`src/rtl/piano_pkg.sv`:
```
// Shared piano definitions: recorder state encoding and note/playback constants.
package piano_pkg;

  typedef enum logic [1:0] {
    IDLE,
    CLEAR,
    REC,
    DONE
  } rec_state_t;

  localparam int NOTE_W = 8;
  localparam logic [7:0] PLAY_LAST_ADDR = 8'h10;

endpackage

```
`src/rtl/tick_div.sv`:
```
// Sample-rate divider: one-cycle tick every TICK_DIV clocks, restartable via clr.
module tick_div #(
  parameter int TICK_DIV = 5_000_000
) (
  input  logic clk,
  input  logic rst,
  input  logic clr,
  output logic tick
);

  localparam int CNT_W = $clog2(TICK_DIV);
  localparam logic [CNT_W-1:0] LAST = CNT_W'(TICK_DIV - 1);

  logic [CNT_W-1:0] cnt;

  always_ff @(posedge clk or posedge rst) begin
    if (rst) begin
      cnt <= '0;
    end else if (clr || cnt == LAST) begin
      cnt <= '0;
    end else begin
      cnt <= cnt + 1'b1;
    end
  end

  assign tick = (cnt == LAST);

endmodule

```
`src/rtl/note_recorder.sv`:
```
// Records sampled piano keys into note RAM port B: clears a take area, then
// writes one active-high note pattern per tick until full or stopped.
module note_recorder
  import piano_pkg::*;
#(
  parameter int ADDR_W   = 8,
  parameter int MAX_LEN  = 17,
  parameter int TICK_DIV = 5_000_000
) (
  input  logic              clk,
  input  logic              rst,
  input  logic              rec_btn,
  input  logic [NOTE_W-1:0] keys,
  output logic              ram_we,
  output logic [ADDR_W-1:0] ram_addr,
  output logic [NOTE_W-1:0] ram_wdata,
  output logic              recording,
  output logic [ADDR_W:0]   rec_len,
  output logic              take_done
);

  localparam logic [ADDR_W-1:0] LAST_ADDR = ADDR_W'(MAX_LEN - 1);
  localparam logic [ADDR_W:0]   FULL_LEN  = (ADDR_W + 1)'(MAX_LEN);

  rec_state_t        state;
  logic              rec_s1, rec_s2, rec_d, rec_press;
  logic [NOTE_W-1:0] keys_s1, keys_s2;
  logic [ADDR_W:0]   count;
  logic              stop_pend;
  logic              tick, tick_clr, finish;

  always_ff @(posedge clk or posedge rst) begin
    if (rst) begin
      rec_s1    <= 1'b1;
      rec_s2    <= 1'b1;
      rec_d     <= 1'b1;
      rec_press <= 1'b0;
      keys_s1   <= '1;
      keys_s2   <= '1;
    end else begin
      rec_s1    <= rec_btn;
      rec_s2    <= rec_s1;
      rec_d     <= rec_s2;
      rec_press <= rec_d & ~rec_s2;
      keys_s1   <= keys;
      keys_s2   <= keys_s1;
    end
  end

  // Restart the divider on the last CLEAR cycle so REC begins at count 0.
  assign tick_clr = (state == CLEAR) && (ram_addr == LAST_ADDR);

  tick_div #(
    .TICK_DIV(TICK_DIV)
  ) u_tick_div (
    .clk (clk),
    .rst (rst),
    .clr (tick_clr),
    .tick(tick)
  );

  // A stop coinciding with a tick is deferred one cycle so the sample lands first.
  assign finish = stop_pend || (count == FULL_LEN) || (rec_press && !tick);

  always_ff @(posedge clk or posedge rst) begin
    if (rst) begin
      state     <= IDLE;
      ram_we    <= 1'b0;
      ram_addr  <= '0;
      ram_wdata <= '0;
      recording <= 1'b0;
      rec_len   <= '0;
      take_done <= 1'b0;
      count     <= '0;
      stop_pend <= 1'b0;
    end else begin
      ram_we    <= 1'b0;
      take_done <= 1'b0;
      unique case (state)
        IDLE: begin
          if (rec_press) begin
            state     <= CLEAR;
            ram_we    <= 1'b1;
            ram_addr  <= '0;
            ram_wdata <= '0;
            recording <= 1'b1;
          end
        end
        CLEAR: begin
          if (ram_addr == LAST_ADDR) begin
            state     <= REC;
            ram_addr  <= '0;
            count     <= '0;
            stop_pend <= 1'b0;
          end else begin
            ram_we   <= 1'b1;
            ram_addr <= ram_addr + 1'b1;
          end
        end
        REC: begin
          if (finish) begin
            state     <= DONE;
            recording <= 1'b0;
            take_done <= 1'b1;
            rec_len   <= count;
            stop_pend <= 1'b0;
          end else if (tick) begin
            ram_we    <= 1'b1;
            ram_addr  <= count[ADDR_W-1:0];
            ram_wdata <= ~keys_s2;
            count     <= count + 1'b1;
            stop_pend <= rec_press;
          end
        end
        DONE: begin
          state <= IDLE;
        end
      endcase
    end
  end

endmodule

```
`config.mk`:
```
export PLATFORM = ihp-sg13g2
export DESIGN_NAME = note_recorder
export DESIGN_NICKNAME = d
export VERILOG_FILES = /design/src/rtl/piano_pkg.sv /design/src/rtl/tick_div.sv /design/src/rtl/note_recorder.sv
export SDC_FILE = /design/constraint.sdc
export NUM_CORES = 1
export LEC_CHECK = 0
export ABC_AREA = 1
export BUFFER_PORTS_ARGS = -buffer_cell sg13g2_buf_4
export CAP_MARGIN = 20
export CELL_PAD_IN_SITES_DETAIL_PLACEMENT = 1
export CELL_PAD_IN_SITES_GLOBAL_PLACEMENT = 2
export CORE_MARGIN = 24
export CORE_UTILIZATION = 30
export CTS_CLUSTER_SIZE = 8
export DETAILED_ROUTE_END_ITERATION = 10
export HOLD_SLACK_MARGIN = 0.08
export PLACE_DENSITY_LB_ADDON = 0.3
export REMOVE_ABC_BUFFERS = 1
export SLEW_MARGIN = 0
export SYNTH_ARGS = -nofsm -noshare
export SYNTH_HDL_FRONTEND = slang
export SYNTH_SLANG_ARGS = --single-unit
```
`constraint.sdc`:
```
create_clock -name clk -period 3.12 [get_ports clk]
set_input_delay 0.78 -clock clk [delete_from_list [all_inputs] [get_ports clk]]
set_output_delay 0.78 -clock clk [all_outputs]
set_load 0.01 [all_outputs]
```
==> results of run 1 <==
synth_stat cells (2+ instances only):
cell,number,share of area
a21oi_1,14,0.019
a22oi_1,4,0.0066
and2_1,2,0.0028
and3_1,3,0.0058
buf_1,3,0.0033
buf_2,2,0.0028
dfrbpq_1,83,0.62
inv_1,73,0.060
nand2_1,36,0.040
nand2_2,4,0.0066
nand3_1,15,0.021
nand4_1,14,0.023
nor2_1,46,0.051
nor2_2,2,0.0033
nor2b_1,2,0.0028
nor2b_2,2,0.0039
nor3_1,27,0.037
nor3_2,9,0.022
nor4_1,7,0.012
o21ai_1,35,0.048
xnor2_1,2,0.0044
area by class of cell:
type | count | area (sq um)
sequential | 83 | 4066
fill | 1478 | 13170
clock buffer | 17 | 749.3
timing repair buffer | 60 | 711.2
inverter | 74 | 404.6
multi-input combinational | 226 | 2061
clock inverter | 13 | 70.76
flip-flops by register name, summed over array words and instances (netlist names), 2 cells and up:
name / flops
u_tick_div.cnt: 23
count: 9
rec_len: 9
keys_s1: 8
keys_s2: 8
ram_addr: 8
ram_wdata: 8
state: 2
report_power, final:
group | switching (mW) | total, mW | internal, mW
sequential | 0.0529 | 1.65 | 1.60
combinational | 0.176 | 0.322 | 0.146
clock | 0.354 | 1.13 | 0.779
total | 0.582 | 3.10 | 2.52
logic make-up (layout without fill, tap and decap cells):
group           count (synthesis)  in the layout
flops                          83             83
xor+xnor                        2              2
mux                             1              1
buf+inv                        79            164
simple gates                  170            170
compound gates                 53             53
layer usage:
layer   vias up  global-route usage  part of all wire
Metal5        -                   0                 0
Metal3       15             0.06876              0.43
Metal4        0                   0            0.0059
Metal2     1254              0.1118              0.56
Metal1     1504                   -                 -
worst max-delay path, cell delays in order (launching register included):
cell	delay, ps
dfrbpq_1	200
nand2_2	70
nor3_2	140
nand2_2	80
nor2b_2	110
nand4_1	170
inv_1	100
o21ai_1	130
o21ai_1	180
nand2_1	110
inv_1	90
buf_1	150
buf_1	190
nand3_1	120
o21ai_1	60
worst paths after layout:
check,depth (start not counted),slack [ps],endpoint,from
worst min-delay path,0,190,keys_s2[1],keys_s1[1]
worst max-delay path,14,1090,ram_wdata[7],u_tick_div.cnt[0]
worst max register to register,14,1090,ram_wdata[7],u_tick_div.cnt[0]
min in group asynchronous,2,760,keys_s1[1],rst
worst min register to register,0,190,keys_s2[1],keys_s1[1]
max in group asynchronous,5,1590,count[8],rst
cell usage in the layout, fill, tap and decap left out, types with 2 or more instances in the layout:
master,synthesis,final
buf_1,3,22
o21ai_1,35,35
nand3_1,15,15
a22oi_1,4,4
nor2b_2,2,2
and3_1,3,3
inv_1,73,86
nor3_2,9,9
xnor2_1,2,2
nand2_1,36,36
buf_16,0,16
nor4_1,7,7
a21oi_1,14,14
nand2_2,4,4
buf_4,0,38
nor3_1,27,27
nand4_1,14,14
and2_1,2,2
nor2_1,46,46
dfrbpq_1,83,83
nor2_2,2,2
nor2b_1,2,2
==> results.py, run 1 <==
metrics = {
    "sta": {
        "setup_ws_ps": 1087,
        "fanout_violations": 1,
        "worst_slew_pin_slew_ps": 258.9,
        "finalMaxSlewViolations": 0,
        "fin_skew_ps": 7.569,
        "fin_hold_ws_ps": 192.2,
        "period_share": 0.6515,
        "rsz0062_at_grt": "false",
        "final-hold-violation-count": 0,
        "fin_crit_ps": 2033,
        "final-setup-viol-count": 0,
        "finalSetupTns_ps": 0,
        "slew_headroom": 0.8968,
        "max_freq_mhz": 491.9,
    },
    "job": {
        "drv_cap": 0,
    },
    "global_route": {
        "grt_pass1_vias": 3059,
        "grt_max_degree": 17,
        "gr-usage-all-layers": 0.04398,
        "grt_pass1_wl_mm": 19.61,
        "grt-ovfl-total": 0,
        "antenna_found_initial": 0,
    },
    "routing": {
        "metal2Wirelength_mm": 6.742,
        "wl_per_cell_microns": 25.33,
        "ant_nets": 0,
        "wl_metal3_mm": 5.166,
        "first_pass_iters": 4,
        "viasPerCell": 5.863,
        "drc": 0,
        "wl_mm": 11.98,
        "vias": 2773,
        "drt_first_iter_violations": 123,
        "wl_metal4_microns": 71,
    },
    "yosys": {
        "ys_seq_area_frac": 0.6187,
        "synthDistinctLibCells": 24,
        "synth_compound_area_frac": 0.07425,
        "synthMuxAreaShare": 0.002761,
        "synth-simple-area-share": 0.2322,
        "synth_comb_area_leader": "simple AND/OR/NAND/NOR gates",
        "yosys_warnings": 1,
        "avgSynthCellArea_sq_um": 16.94,
        "synth_xor_area_frac": 0.004418,
        "synth_area_sq_um": 6572,
        "yosys_most_used_dff": "dfrbpq_1",
        "ys_ff_latch": 83,
        "syn_inst": 388,
    },
    "cells_and_area": {
        "area_growth_pct": 22.69,
        "finalCoreUtilization": 0.3797,
        "final_cells": 473,
        "layout.nets": 473,
        "final_area_sq_um": 8063,
        "n_antenna_cell": 0,
        "drive_above_1_share": 0.1543,
    },
    "clock_network": {
        "tritoncts": "built",
        "clock_latency_ps": 290,
        "cts_setup_buffers": 0,
        "cts_hold_buf": 0,
        "cts_resized": 0,
        "cts.sinks": 83,
        "cts-buffers-inserted": 17,
        "clock_path_buffers": 2,
        "htree_levels": 4,
        "clock-root-buffer": "buf_8",
        "clkTransAtPathRegs_ps": 30,
    },
    "placement": {
        "preCtsSetupSlack_ps": 1082,
        "place_inst": 443,
        "gp_congestion": 0.4910,
        "numPortBuffers": 38,
        "placed_cell_area_sq_um": 7243,
        "dp_hpwl_mm": 9.146,
    },
    "floorplanning": {
        "io_pins": 39,
        "taps": 0,
        "die_area_sq_um": 38420,
        "initial_utilization": 0.3095,
        "die_height_microns": 196.0,
        "rows": 38,
        "core_sq_um": 21240,
        "die_w_microns": 196.0,
    },
    "min_path": {
        "worstHoldPathType": "reg2reg",
    },
    "outcome": {
        "violations": "fanout limit",
        "status": "complete, but fails checks",
    },
    "power_and_ir_drop": {
        "finalPower_mw": 3.103,
        "power_density_nw_per_um2": 384.8,
        "power.leakage_nw": 828.7,
        "irDropWorstVdd_mv": 4.944,
    },
    "critical_path": {
        "critPathMaxFanout": 8,
        "cp-end-kind": "flop",
        "required_ps": 3280,
        "path_class": "reg2reg",
        "cp-start-kind": "flop",
        "crit_arrival_ps": 2190,
    },
}
No activity file was read; power rests on OpenSTA's default activity.
==> run 2: changes to the inputs <==
- ABC_AREA: 1 -> 0
- clock period: 3.12 -> 1.7 ns (I/O delays scaled with it)
==> run 2 against run 1 <==
The flow still finishes with violations (fanout limit). Maximum frequency rose by 28%. Worst setup slack got worse by 970 ps. Cell area grew 2.8%. Routed wire length grew 4.2%. Clock skew is essentially flat. Clock power up 84%. Synthesized cell count fell by 9.8%. Combinational power increased by 72%. Global-route usage grew 0.13 points.
==> results.py, run 2 <==
metrics = {
    "outcome": {
        "status": "complete, but fails checks",
        "violations": "fanout limit",
    },
    "cells_and_area": {
        "regMostFlops": "u_tick_div.cnt",
        "largest_reg_flops": 23,
        "layout.nets": 448,
        "drive_above_1_share": 0.1629,
        "top_regs": "u_tick_div.cnt (23), count (9), rec_len (9)",
        "area_growth_pct": 24.03,
        "layout_common_cells": "dfrbpq_1 (83), inv_1 (42), nor2_1 (40)",
        "n_antenna_cell": 0,
        "final_area_sq_um": 8288,
        "final_common_cell": "dfrbpq_1",
    },
    "placement": {
        "preCtsSetupSlack_ps": 56.34,
        "gp_congestion": 0.4936,
        "dp_hpwl_mm": 9.326,
        "placed_cell_area_sq_um": 7454,
        "numPortBuffers": 38,
    },
    "clock_network": {
        "clock-root-buffer": "buf_8",
        "cts.sinks": 83,
        "htree_levels": 4,
        "clkTransAtPathRegs_ps": 30,
        "tritoncts": "built",
        "clock_latency_ps": 300,
        "clock_path_buffers": 2,
        "cts-buffers-inserted": 17,
    },
    "critical_path": {
        "required_ps": 1850,
        "cp_cell_sequence": "and4_1 -> nand3_1 -> or4_1 -> nor3_2 -> buf_1 -> buf_2 -> nand2_1 -> o21ai_1",
        "max_stage_delay_ps": 260,
        "crit_arrival_ps": 1740,
        "critPathMaxFanout": 8,
        "cp-end-kind": "flop",
        "cp_slowest_cell": "or4_1",
        "cp-start-kind": "flop",
        "path_class": "reg2reg",
    },
    "routing": {
        "viasPerCell": 6.051,
        "ant_nets": 0,
        "wl_mm": 12.49,
        "wl_per_cell_microns": 27.87,
        "drc": 0,
        "first_pass_iters": 4,
        "drt_first_iter_violations": 100,
        "vias": 2711,
    },
    "sta": {
        "fin_crit_ps": 1582,
        "slew_headroom": 0.8439,
        "finalMaxSlewViolations": 0,
        "fanout_violations": 1,
        "final-setup-viol-count": 0,
        "worst_slew_pin_slew_ps": 391.3,
        "finalSetupTns_ps": 0,
        "fin_skew_ps": 7.733,
        "max_freq_mhz": 632.0,
        "period_share": 0.9308,
        "rsz0062_at_grt": "false",
        "final-hold-violation-count": 0,
        "setup_ws_ps": 117.6,
    },
    "yosys": {
        "synth_compound_area_frac": 0.07409,
        "yosys_most_used_dff": "dfrbpq_1",
        "syn_inst": 350,
        "synthMuxAreaShare": 0.02987,
        "synth.most_common_cell": "dfrbpq_1",
        "synth-simple-area-share": 0.1914,
        "synth_xor_area_frac": 0.05865,
        "synthTopCellsByCount": "dfrbpq_1 (83), nor2_1 (40), inv_1 (29), nand2_1 (29), o21ai_1 (27)",
        "yosys_warnings": 1,
        "ys_top_cells_by_area": "dfrbpq_1 (61%), nor2_1 (4.3%), xor2_1 (3.9%)",
        "avgSynthCellArea_sq_um": 19.09,
        "synth_area_sq_um": 6682,
        "yosysTopAreaCell": "dfrbpq_1",
        "ys_seq_area_frac": 0.6085,
        "synth_comb_area_leader": "simple AND/OR/NAND/NOR gates",
        "synthDistinctLibCells": 32,
        "ys_ff_latch": 83,
        "synth_top_cell_area_share": 0.6085,
    },
    "floorplanning": {
        "core_sq_um": 21370,
        "io_pins": 39,
        "die_w_microns": 197.2,
        "rows": 38,
        "initial_utilization": 0.3126,
        "die_height_microns": 197.2,
        "taps": 0,
        "die_area_sq_um": 38910,
    },
    "min_path": {
        "worstHoldPathType": "reg2reg",
    },
    "power_and_ir_drop": {
        "power_density_nw_per_um2": 683.4,
        "irDropWorstVdd_mv": 11.86,
        "power.leakage_nw": 832.1,
    },
    "global_route": {
        "grt-ovfl-total": 0,
        "grt_pass1_vias": 2993,
        "grt_pass1_wl_mm": 20.04,
        "antenna_found_initial": 0,
        "grt_max_degree": 17,
        "gr-usage-all-layers": 0.04528,
    },
    "job": {
        "drv_cap": 0,
    },
}
==> run 2: cell type report <==
| class | instances | area [sq um] |
|---|---|---|
| Clock buffer | 17 | 749.3 |
| Fill cell | 1442 | 13090 |
| Inverter | 29 | 157.9 |
| Sequential cell | 83 | 4066 |
| Timing Repair Buffer | 77 | 872.7 |
| Clock inverter | 13 | 70.76 |
| Multi-Input combinational cell | 229 | 2371 |
==> run 2: cell families (layout without fill, tap and decap cells) <==
| kind of cell | Yosys count | in the layout |
|---|---|---|
| AOI/OAI and AO/OA | 50 | 50 |
| xor gates and xnor gates | 27 | 27 |
| buffers and inverters | 38 | 136 |
| DFF | 83 | 83 |
| muxes | 11 | 11 |
| and+or+nand+nor | 141 | 141 |
==> run 2: path summary, 6_finish.rpt <==
check / from / end / slack (ps) / depth (start not counted)
setup reg to reg: u_tick_div.cnt[1] / ram_wdata[3] / 120 / 8
min in group asynchronous: rst / u_tick_div.cnt[12] / 570 / 3
hold / removal: keys_s1[1] / keys_s2[1] / 190 / 0
hold reg to reg: keys_s1[1] / keys_s2[1] / 190 / 0
setup / recovery: u_tick_div.cnt[1] / ram_wdata[3] / 120 / 8
max in group asynchronous: rst / count[7] / 850 / 4
==> run 2: timing repair <==
item | in CTS | in global routing
gates resized for setup | 0 | 1
hold buffers | 0 | 0
setup buffers | 0 | 1
setup endpoints to repair | 0 | 18
==> run 2: per-layer routing <==
metal | part of all wire | track usage | vias to the layer above | routed length (microns)
Metal1 | - | - | 1445 | -
Metal2 | 0.55 | 0.1109 | 1250 | 6816
Metal3 | 0.45 | 0.07412 | 16 | 5593
Metal4 | 0.0061 | 0 | 0 | 76
Metal5 | 0 | 0 | - | 0
==> run 2: where the power goes <==
| group | switching, mW | total, mW | internal [mW] |
|---|---|---|---|
| Sequential | 0.135 | 3.03 | 2.89 |
| Combinational | 0.287 | 0.553 | 0.265 |
| Clock | 0.653 | 2.08 | 1.43 |
==> run 2: through the flow <==
stage / total power [mW] / hold slack, ps / utilization / instances
2_1_floorplan: 3.358 / 183.6 / - / 341
3_3_place_gp: 3.599 / 184.4 / 0.3480 / 415
3_5_place_dp: 3.614 / 185.0 / 0.3487 / 417
4_1_cts: 5.721 / 193.0 / 0.3871 / 447
5_1_grt: 5.877 / 194.3 / 0.3878 / 448
6_report: 5.664 / 192.9 / 0.3878 / 448
==> run 2: worst max-delay path, delay by kind of cell, from the launching register on <==
kind            cells  cell delay (ps)
simple gates        5              850
compound gates      1               60
buf+inv             2              320
flops               1              210
